--- src/rtl/qsn_inv_ctrl_len15.sv ---
// Inverse-rotation select controller for a length-15 QSN: buffers forward shift factors in a
// FIFO and, on each return request, emits registered left/right/merge selects for the inverse.
module qsn_inv_ctrl_len15 #(
   parameter int unsigned PERMUTATION_LENGTH = 15,
   parameter int unsigned FIFO_DEPTH         = 8
) (
   input  logic        sys_clk,
   input  logic        rstn,
   input  logic        flush,
   input  logic [3:0]  fwd_shift_factor,
   input  logic        fwd_valid,
   output logic        fwd_ready,
   input  logic        ret_req,
   output logic [3:0]  left_sel,
   output logic [3:0]  right_sel,
   output logic [13:0] merge_sel,
   output logic        sel_valid,
   output logic [3:0]  fifo_count,
   output logic        underflow_err,
   output logic        range_err
);

   localparam int unsigned PtrW   = (FIFO_DEPTH > 1) ? $clog2(FIFO_DEPTH) : 1;
   localparam logic [3:0]  PermLen = 4'(PERMUTATION_LENGTH);
   localparam logic [3:0]  Depth   = 4'(FIFO_DEPTH);

   logic [3:0]      mem_q [FIFO_DEPTH];
   logic [PtrW-1:0] wptr_q, rptr_q;
   logic [3:0]      count_q;
   logic            push, pop, empty, full;
   logic [3:0]      wr_val, rd_val, inv;
   logic [3:0]      left_d, right_d;
   logic [13:0]     merge_d;

   always_comb begin
      empty  = (count_q == 4'd0);
      full   = (count_q == Depth);
      // flush wins over both FIFO operations
      push   = fwd_valid && !full && !flush;
      pop    = ret_req && !empty && !flush;
      wr_val = (fwd_shift_factor == PermLen) ? 4'd0 : fwd_shift_factor;
      rd_val = mem_q[rptr_q];
      inv    = (rd_val == 4'd0) ? 4'd0 : PermLen - rd_val;
      left_d = inv;
      right_d = (inv != 4'd0) ? PermLen - inv : 4'd0;
      merge_d = '0;
      if (inv != 4'd0 && inv < PermLen) begin
         merge_d = 14'((15'd1 << (PermLen - inv)) - 15'd1);
      end
   end

   assign fwd_ready  = !full;
   assign fifo_count = count_q;

   // Storage is not reset: entries are only ever read below count_q.
   always_ff @(posedge sys_clk) begin
      if (push) begin
         mem_q[wptr_q] <= wr_val;
      end
   end

   always_ff @(posedge sys_clk or negedge rstn) begin
      if (!rstn) begin
         wptr_q        <= '0;
         rptr_q        <= '0;
         count_q       <= 4'd0;
         sel_valid     <= 1'b0;
         left_sel      <= 4'd0;
         right_sel     <= 4'd0;
         merge_sel     <= 14'd0;
         underflow_err <= 1'b0;
         range_err     <= 1'b0;
      end else begin
         sel_valid <= pop;
         if (flush) begin
            wptr_q  <= '0;
            rptr_q  <= '0;
            count_q <= 4'd0;
         end else begin
            if (push) begin
               wptr_q <= wptr_q + PtrW'(1);
            end
            if (pop) begin
               rptr_q <= rptr_q + PtrW'(1);
            end
            if (push && !pop) begin
               count_q <= count_q + 4'd1;
            end else if (pop && !push) begin
               count_q <= count_q - 4'd1;
            end
            if (ret_req && empty) begin
               underflow_err <= 1'b1;
            end
            if (push && fwd_shift_factor == PermLen) begin
               range_err <= 1'b1;
            end
         end
         if (pop) begin
            left_sel  <= left_d;
            right_sel <= right_d;
            merge_sel <= merge_d;
         end
      end
   end

endmodule

--- config.mk ---
export PLATFORM = ihp-sg13g2
export DESIGN_NAME = qsn_inv_ctrl_len15
export DESIGN_NICKNAME = d
export VERILOG_FILES = /design/src/rtl/qsn_inv_ctrl_len15.sv
export SDC_FILE = /design/constraint.sdc
export NUM_CORES = 1
export LEC_CHECK = 0
export BUFFER_PORTS_ARGS = -buffer_cell sg13g2_buf_2
export CORE_MARGIN = 25
export CORE_UTILIZATION = 54
export DETAILED_ROUTE_END_ITERATION = 12
export PLACE_DENSITY = 0.79
export SYNTH_ARGS = -nofsm -noshare
export SYNTH_HDL_FRONTEND = slang
export SYNTH_SLANG_ARGS = --single-unit
--- constraint.sdc ---
create_clock -name sys_clk -period 1.6 [get_ports sys_clk]
set_input_delay 0.08 -clock sys_clk [delete_from_list [all_inputs] [get_ports sys_clk]]
set_output_delay 0.08 -clock sys_clk [all_outputs]
set_load 0.02 [all_outputs]
==> Word-level counts from Yosys, hierarchy flattened <==
Memories as Yosys holds them, arrays and structs flattened.
Index checks and enable logic that the tools add are counted.
{ "word_totals": {"output_inout_bits": 30, "mem_count": 1, "in_bits": 9, "elab_cells": 57, "ram_bits": 32, "mem_bits_ro": 0, "regBits": 35, "latchBits": 0} }
{ "memory_table": {"columns": ["memory", "depth", "word_bits", "rd", "rd_clocked_by_memory_dff", "write_ports", "line_no", "rtl"], "rows": [
  ["mem_q", 8, 4, 1, 0, 1, "27", "logic [3:0] mem_q [FIFO_DEPTH];"]
]} }
{ "classes": {"reduce_logical": 22, "add_sub_neg": 7, "bitwise": 1, "eq_ne": 2, "magnitude_cmp": 1, "shifts": 1, "multipliers": 0, "muxes": 13, "div_mod_pow": 0} }
{ "op_table": {"columns": ["operator", "count"], "rows": [
  ["2-to-1 mux 4 bit", 6],
  ["2-to-1 mux 14 bit", 1],
  ["left shift 1 x 4 -> 14 bit (first input constant)", 1],
  ["subtractor 14 x 1 -> 14 bit (second input constant)", 1],
  ["2-to-1 mux 3 bit", 4],
  ["logical AND 1 bit", 9],
  ["equality test 4 bit (second input constant)", 2],
  ["logical NOT 4 bit", 2],
  ["subtractor 4 bit (first input constant)", 2],
  ["adder 3 x 1 -> 3 bit (second input constant)", 2],
  ["logical NOT 1 bit", 5],
  ["adder 4 x 1 -> 4 bit (second input constant)", 1],
  ["less-than comparator 4 bit (second input constant)", 1],
  ["AND reduction 2 bit", 2],
  ["nonzero test 2 bit", 2],
  ["nonzero test 4 bit", 1],
  ["subtractor 4 x 1 -> 4 bit (second input constant)", 1],
  ["nonzero test 3 bit", 1],
  ["2-to-1 mux 1 bit", 2],
  ["NOT 1 bit", 1]
]} }

==> Logic depth before layout (Yosys ltp) <==
Gate-level depths: netlist (run 1).
{ "logic_depth": {"depth_word": 9, "ltp_mapped": 7, "depth_no_buf": 6} }

==> Worst setup path before layout (run 1) <==
No wires, ideal clock.
{ "synth_path": {"path_kind": "reg-to-reg", "startpoint": "register count_q[1], in the netlist fifo_count[1]", "endpoint": "memory mem_q[3][0]", "required_ps": 1478, "path_slack_ps": 424, "n_path_buf": 1, "arrival_ps": 1054, "period_less_slack_ps": 1176, "path_stages_with_launch": 7, "setup_ps": 122, "path_cell_list": "dfrbpq_1 -> buf_8 -> nor3_2 -> a21oi_1 -> nand2b_1 -> nor2_1 -> mux2_1"} }
{ "synth_between": {"elab_chain_len": 6} }
{ "synth_rtl": {"columns": ["element", "line_no", "rtl"], "rows": [
  ["start: declaration", "29", "logic [3:0] count_q;"],
  ["start signal: assignment", "87", "count_q <= count_q + 4'd1;"],
  ["start signal: assignment", "89", "count_q <= count_q - 4'd1;"],
  ["equality test 4 bit", "37", "full = (count_q == Depth);"],
  ["logical NOT 1 bit", "39", "push = fwd_valid && !full && !flush;"],
  ["logical AND 1 bit (2 in a row)", "39", null],
  ["2-to-1 mux 1 bit", "57", "if (push) begin"],
  ["2-to-1 mux 1 bit (implied by the code)", "58", "mem_q[wptr_q] <= wr_val;"],
  ["end: declaration", "27", null]
]} }
No other way between the ends.

==> Worst setup path after layout (run 1) <==
{ "layout_path": {"startpoint": "register rptr_q[2]", "endpoint": "register merge_sel[0]"} }
{ "layout_between": {"elab_chain_len": 7, "word_cells_on_any_way": 11, "classes_between": "3 x add/sub; 1 x order compare; 1 x shift; 2 x mux; 3 x reduce/logical; 1 x memory"} }
{ "layout_rtl": {"columns": ["element", "line_no", "rtl"], "rows": [
  ["start: declaration", "28", "logic [PtrW-1:0] wptr_q, rptr_q;"],
  ["start signal: assignment", "84", "rptr_q <= rptr_q + PtrW'(1);"],
  ["memory (8 x 4 bit) (*)", null, null],
  ["subtractor 4 bit or logical NOT 4 bit (tied branches)", "43", "inv = (rd_val == 4'd0) ? 4'd0 : PermLen - rd_val;"],
  ["2-to-1 mux 4 bit (*)", "43", null],
  ["subtractor 4 bit", "48", "merge_d = 14'((15'd1 << (PermLen - inv)) - 15'd1);"],
  ["left shift 1 x 4 -> 14 bit", "48", null],
  ["subtractor 14 x 1 -> 14 bit", "48", null],
  ["2-to-1 mux 14 bit (*)", "47", "if (inv != 4'd0 && inv < PermLen) begin"],
  ["end signal: assignment", "101", "merge_sel <= merge_d;"],
  ["end: declaration", "16", "output logic [13:0] merge_sel,"]
]} }
Mark *: on every way between the ends. The rest lies on a longest branch, timed or not.
A chain may end at the register's enable or synchronous reset.

==> results.toml, run 1 <==
[timing]
worst_slew_margin_rel_pct = 89.2
fmax_ghz = 0.698
final-setup-viol-count = 0
fin_worst_setup_slack_ps = 168
finalMaxSlewViolations = 0
timing_worst_slew_pin_value_ps = 272
period_needed_ps = 1430
setup_tns_final_ps = 0
rsz0062_at_grt = "no"
fanout_violations = 1
count_of_endpoints_failing_hold_in_the_final_timing_report = 0
fin_skew_ps = 4.70
final_min_period_over_clock_period_pct = 89.5

[power_and_ir_drop]
seqPwrFrac_pct = 54.1
leak_uw = 0.274
p_switching_uw = 1350
sw_frac_of_total_pct = 24.4
cellPowerDensity_nw_per_um2 = 802
power.share.combinational_pct = 23.2
irDropWorstVdd_mv = 6.11
clockPowerShare_pct = 22.7
cellInternalPower_uw = 4190

[final_layout]
drive_gt1_share_pct = 18.1
finish.net_count = 378
layout-area-overhead-vs-synth_pct = 16.4
fill_cells = 521
insertedDiodeCount = 0
final_cell_count_no_fill = 381

[floorplan]
placementRows = 27
floorplan.die.width_microns = 155
start_util_pct = 55.8
die_area_sq_um = 24000
num_tap_cells = 0
die-height_microns = 155
core_area_sq_um = 10600
ios = 39

[placed_design]
port_buffers = 38
pre_cts_ws_ps = 220
placedCellCount = 347
hpwl_microns = 7270
globalplace.congestion = 0.527

[logic_synthesis]
number_of_unique_standard_cell_types_used_by_synthesis = 32
synthSimpleGateAreaFrac_pct = 12.4
xor_xnor_cell_area_share_of_the_yosys_netlist_pct = 2.69
seq_area_frac_synth_pct = 54.5
synth_cells = 276
synth_compound_gate_area_share_pct = 7.13
yosys_warnings = 1
syn-mean-instance-area_sq_um = 21.5
ys_seq_elements = 66
synth.mux.area_fraction_pct = 17.2
largest_family_of_logic_cells_by_synthesized_area = "multiplexers"
mappedNetlistArea_sq_um = 5930

[worst_setup_path]
critical_path.max_fanout = 8
criticalPathCategory = "flop to flop"
arrival_ps = 1650
setup.worst_path.end_class = "flop"
crit-reg2reg-launch = "rptr_q[2]$_DFFE_PN0P_"
critPathLaunchType = "flop"
worst_ep_required_time_ps = 1820
reg2reg_setup_slack_ps = 170
r2r-end = "merge_sel[0]$_DFFE_PN0P_"
worst-r2r-cell-count = 7

[global_route]
groute.usage.overall_pct = 6.05
number_of_antenna_violations_at_the_first_check_in_global_routing = 0
grt_pass1_wl_microns = 16100
grt_remaining_overflow = 0
largest_net_degree_at_the_start_of_global_routing = 17
grt_pass1_vias = 2460

[drt]
route.vias.total = 2280
drt_drc_violations_left = 0
drt_pre_antenna_iters = 4
first_iter_violations = 148
routed_wirelength_microns = 9890
postRouteAntennaNets = 0
wire_per_inst_microns = 26.0
avgViaCountPerCell = 5.98

[hold_path]
min_path_cells = 3
hold_path_class = "input port to flop"
min_delay_worst_endpoint = "fifo_count[2]$_DFFE_PN0P_"
timing.hold.worst.start = "ret_req"

[clock_network]
clock_sinks = 66
clk-insertion-delay-late_ps = 330
tritoncts.num_buffers = 17
tritoncts_clock_tree = "built"
clock_path_buffers = 2
clk_pin_slew_worst_paths_ps = 30
cts_root_buffer = "buf_4"
h-tree-depth = 4
cts_setup_buffers = 0

[run_status]
outcome = "finished with violations"
failed_checks = "fanout limit"

[job]
max_capacitance_violation_count = 0
## Yosys cell counts
cell	n	area, sq um
nor4_1	2	21.8
nand2_1	15	109
buf_8	5	118
xnor2_1	6	87.1
xor2_1	5	72.6
or3_1	1	12.7
and4_1	1	14.5
mux2_1	35	635
o21ai_1	16	145
nor2_1	9	65.3
nor4_2	1	21.8
nor3_1	11	99.8
nor2b_1	2	18.1
nand4_1	5	54.4
and2_1	5	45.4
a21o_1	12	152
buf_2	3	27.2
buf_16	1	45.4
mux2_2	4	79.8
tiehi	1	7.26
a22oi_1	1	10.8
mux4_1	8	305
a221oi_1	1	14.5
nand3_1	7	63.5
a21oi_1	11	99.8
buf_4	2	29.0
inv_1	13	70.8
buf_1	9	65.3
nand2b_1	11	99.8
nor3_2	5	81.6
nand3b_1	2	25.4
dfrbpq_1	66	3230
## routing by layer
metal / global-route usage (%) / wire length (microns)
Metal2: 15.4 / 5230
Metal3: 9.35 / 4380
Metal4: 0.153 / 278
Metal5: 0 / 0
## critical path, stage by stage, from the launching register on
cell and delay (ps):
dfrbpq_1 200, buf_4 170, mux4_1 270, mux2_2 170, buf_1 160, nor4_2 160, nor3_1 60, a21o_1 110
## stage by stage
stage / instance area (sq um) / hold slack (ps) / power (uW) / util (%)
final: 6910 / 20.8 / 5540 / 65.0
after global routing: 6910 / 10.3 / 5820 / 65.0
after CTS: 6910 / 9.07 / 5590 / 65.0
after detailed placement: 6390 / 265 / 4310 / 60.1
after global placement: 6390 / 250 / 4280 / 60.1
after floorplan: 6160 / 177 / 3990 / -
## cell usage in the layout (no fill, tap or decap), types with 6 or more instances in the layout
| master | count |
|---|---|
| a21oi_1 | 11 |
| nor2_1 | 9 |
| dfrbpq_1 | 66 |
| mux2_1 | 35 |
| buf_2 | 41 |
| mux4_1 | 8 |
| nand2b_1 | 11 |
| buf_1 | 18 |
| tiehi | 32 |
| nor3_1 | 11 |
| xnor2_1 | 6 |
| nand2_1 | 15 |
| a21o_1 | 12 |
| nand3_1 | 7 |
| o21ai_1 | 16 |
| buf_8 | 16 |
| inv_1 | 27 |
## worst max path at each step
stage	from	to	slack, ps	cells after the start
finish	rptr_q[2]$_DFFE_PN0P_	merge_sel[0]$_DFFE_PN0P_	170	7
floorplan	fifo_count[1]$_DFFE_PN0P_	mem_q[3][0]$_DFFE_PP_	420	6
global placement	rptr_q[2]$_DFFE_PN0P_	merge_sel[1]$_DFFE_PN0P_	260	7
CTS	rptr_q[2]$_DFFE_PN0P_	merge_sel[0]$_DFFE_PN0P_	160	7
detailed placement	rptr_q[2]$_DFFE_PN0P_	merge_sel[0]$_DFFE_PN0P_	220	7
global route	rptr_q[2]$_DFFE_PN0P_	merge_sel[0]$_DFFE_PN0P_	80	7
## area by class of cell
class | count | area (sq um) | share of cell area, %
tie cells | 32 | 232 | 3.36
clock buffers | 17 | 392 | 5.68
clock inverters | 14 | 76.2 | 1.10
inverters | 13 | 70.8 | 1.02
repair buffers | 63 | 566 | 8.20
flip-flops and latches | 66 | 3230 | 46.8
multi-input cells | 176 | 2340 | 33.8
## sequential cells by signal, summed over array words and instances (netlist names)
register / flops
mem_q: 32
merge_sel: 14
fifo_count: 4
left_sel: 4
right_sel: 3
rptr_q: 3
wptr_q: 3
range_err: 1
sel_valid: 1
underflow_err: 1
## cells by family (layout without fill, tap and decap cells)
| group | count (synthesis) | count (layout) |
|---|---|---|
| multiplexers | 47 | 47 |
| XOR/XNOR | 11 | 11 |
| AND/OR/NAND/NOR | 77 | 77 |
| flip-flops | 66 | 66 |
| buffers and inverters | 33 | 107 |
| other | 1 | 32 |
| AO/OA/AOI/OAI | 41 | 41 |
## power groups by stage
stage	registers (uW)	logic [uW]	clock network [uW]
2_1_floorplan	3100	891	0
3_3_place_gp	3020	1260	0
3_5_place_dp	3020	1290	0
4_1_cts	3000	1300	1280
5_1_grt	3040	1430	1360
6_report	3000	1280	1260
## repair_timing
action                                  in CTS  in global routing
endpoints found under the setup margin       0                  0
hold buffers                                 3                  0
hold endpoints to repair                     6                  0
resized for setup                            0                  0
Note: power is estimated with default switching activity, not from simulation.
==> run 2: changes to the inputs <==
--- a/config.mk
+++ b/config.mk
@@ -6,10 +6,12 @@
 export NUM_CORES = 1
 export LEC_CHECK = 0
 export BUFFER_PORTS_ARGS = -buffer_cell sg13g2_buf_2
+export CELL_PAD_IN_SITES_DETAIL_PLACEMENT = 1
+export CELL_PAD_IN_SITES_GLOBAL_PLACEMENT = 1
 export CORE_MARGIN = 25
-export CORE_UTILIZATION = 54
+export CORE_UTILIZATION = 48
 export DETAILED_ROUTE_END_ITERATION = 12
-export PLACE_DENSITY = 0.79
+export PLACE_DENSITY = 0.83
 export SYNTH_ARGS = -nofsm -noshare
 export SYNTH_HDL_FRONTEND = slang
 export SYNTH_SLANG_ARGS = --single-unit
==> run 2 against run 1 <==
Net effect:
- the run still ends with fanout limit unresolved
- sequential power barely moved
- routed wire length rose by 4.0%
- clock power barely moved
- worst hold slack improved by 6.8 ps
- register-to-register slack barely moved
- critical path depth did not move
- sequential share of layout area rose by 0.062 points
- clock-buffer cell count did not move
- critical endpoint unchanged
- largest cell class unchanged
- highest routed layer unchanged
==> results.toml, run 2 (synthesis results as in run 1) <==
[final_layout]
layout.cells.most_common = "dfrbpq_1"
drive_gt1_share_pct = 17.9
largest_registers = "mem_q x32, merge_sel x14"
largest-register = "mem_q"
finish.net_count = 377
layout-area-overhead-vs-synth_pct = 16.3
insertedDiodeCount = 0
mostFrequentLayoutCells = "dfrbpq_1, buf_2, mux2_1"
largest_register_ff_count = 32

[clock_network]
clock_path_buffers = 2
h-tree-depth = 4
clk_pin_slew_worst_paths_ps = 30
tritoncts.num_buffers = 17
tritoncts_clock_tree = "built"
clock_sinks = 66
cts_root_buffer = "buf_4"
clk-insertion-delay-late_ps = 330
cts_setup_buffers = 0

[timing]
fmax_ghz = 0.698
worst_slew_margin_rel_pct = 88.5
final-setup-viol-count = 0
setup_tns_final_ps = 0
timing_worst_slew_pin_value_ps = 290
fanout_violations = 1
rsz0062_at_grt = "no"
count_of_endpoints_failing_hold_in_the_final_timing_report = 0
fin_skew_ps = 2.49
period_needed_ps = 1430
final_min_period_over_clock_period_pct = 89.6
finalMaxSlewViolations = 0

[worst_setup_path]
critical_path.max_fanout = 8
timing.critical_path.slowest_stage_cell = "mux4_1"
reg2reg_setup_slack_ps = 170
worst-r2r-cell-count = 7
r2r-end = "merge_sel[0]$_DFFE_PN0P_"
crit-reg2reg-launch = "rptr_q[2]$_DFFE_PN0P_"
setup.worst_path.end_class = "flop"
worst_path_largest_cell_delay_ps = 260
criticalPathCategory = "flop to flop"
worst_setup_path_startpoint = "rptr_q[2]$_DFFE_PN0P_"
arrival_ps = 1650
worst_ep_required_time_ps = 1820
timing.critical_path.cells = "buf_4 -> mux4_1 -> mux2_2 -> buf_1 -> nor4_2 -> nor3_1 -> a21o_1"
critPathLaunchType = "flop"

[placed_design]
hpwl_microns = 8020
port_buffers = 38
globalplace.congestion = 0.506

[global_route]
grt.busiest_layer = "Metal2"
grt_pass1_vias = 2543
gr-usage-metal4_pct = 0
largest_net_degree_at_the_start_of_global_routing = 17
groute.layer.metal3.usage_pct = 8.73
gr-usage-metal2_pct = 14.7
number_of_antenna_violations_at_the_first_check_in_global_routing = 0
grt_pass1_wl_microns = 16700
grt_remaining_overflow = 0
groute.usage.overall_pct = 5.69

[drt]
routed_wirelength_microns = 10300
detailroute.wirelength.metal3_microns = 4520
postRouteAntennaNets = 0
metal4RoutedLength_microns = 61
avgViaCountPerCell = 5.97
first_iter_violations = 146
wl_metal2_microns = 5700
drt_drc_violations_left = 0
drt_pre_antenna_iters = 4
route.vias.total = 2267
wire_per_inst_microns = 27.1

[floorplan]
start_util_pct = 49.0
die-height_microns = 161
num_tap_cells = 0
die_area_sq_um = 26000
placementRows = 29
ios = 39
core_area_sq_um = 12100
floorplan.die.width_microns = 161

[power_and_ir_drop]
leak_uw = 0.331
finalPower_uw = 5570
irDropWorstVdd_mv = 10.2
cellPowerDensity_nw_per_um2 = 808

[hold_path]
timing.hold.worst.start = "ret_req"
min_path_cells = 3
hold_path_class = "input port to flop"
min_delay_worst_endpoint = "fifo_count[2]$_DFFE_PN0P_"

[run_status]
failed_checks = "fanout limit"
outcome = "finished with violations"

[job]
max_capacitance_violation_count = 0
[run 2: cell types whose count changed in the layout (fill, tap and decap cells not counted)]
cell	before	now
buf_2	41	40
[run 2: how the worst max path moves through the flow]
stage	to	slack, ps	cells past startpoint
floorplan	mem_q[3][0]$_DFFE_PP_	420	6
global placement	merge_sel[9]$_DFFE_PN0P_	230	7
detailed placement	merge_sel[0]$_DFFE_PN0P_	170	7
CTS	merge_sel[12]$_DFFE_PN0P_	160	7
global route	merge_sel[8]$_DFFE_PN0P_	40	7
finish	merge_sel[0]$_DFFE_PN0P_	170	7
[run 2: timing repair]
action,CTS,global route
gates resized for setup,0,0
endpoints found under the hold margin,8,0
hold buffers,3,0
[run 2: cell type report]
type                    count  area (sq um)
clock buffers              17           392
clock inverters            14          76.2
fillers                   762          5210
inverters                  13          70.8
multi-input cells         176          2340
flip-flops and latches     66          3230
tie cells                  32           232
repair buffers             62           557
[run 2: layer usage]
layer,share of wire (%),vias to the layer above
Metal1,-,1197
Metal2,55,1054
Metal3,44,16
Metal4,0.59,0
Metal5,0,-
[run 2: power by group]
| group | switching [uW] | total, uW | internal [uW] |
|---|---|---|---|
| sequential | 180 | 2990 | 2820 |
| combinational | 722 | 1320 | 594 |
| clock | 482 | 1260 | 779 |
[run 2: metrics by stage]
| step | setup WS [ps] | cell area [sq um] | hold WS, ps | util (%) | std cells |
|---|---|---|---|---|---|
| global route | 44.2 | 6900 | 16.1 | 57.0 | 380 |
| CTS | 158 | 6900 | 17.7 | 57.0 | 380 |
| detailed placement | 174 | 6380 | 263 | 52.7 | 346 |
| finish | 167 | 6900 | 27.7 | 57.0 | 380 |
| global placement | 229 | 6380 | 259 | 52.7 | 346 |
| floorplan | 424 | 6160 | 177 | - | 307 |
[run 2: critical path, delay by kind of cell (launching register included)]
kind,cells,cell delay [ps]
simple gates,2,220
compound gates,1,110
flops,1,200
buf+inv,2,350
mux,2,430
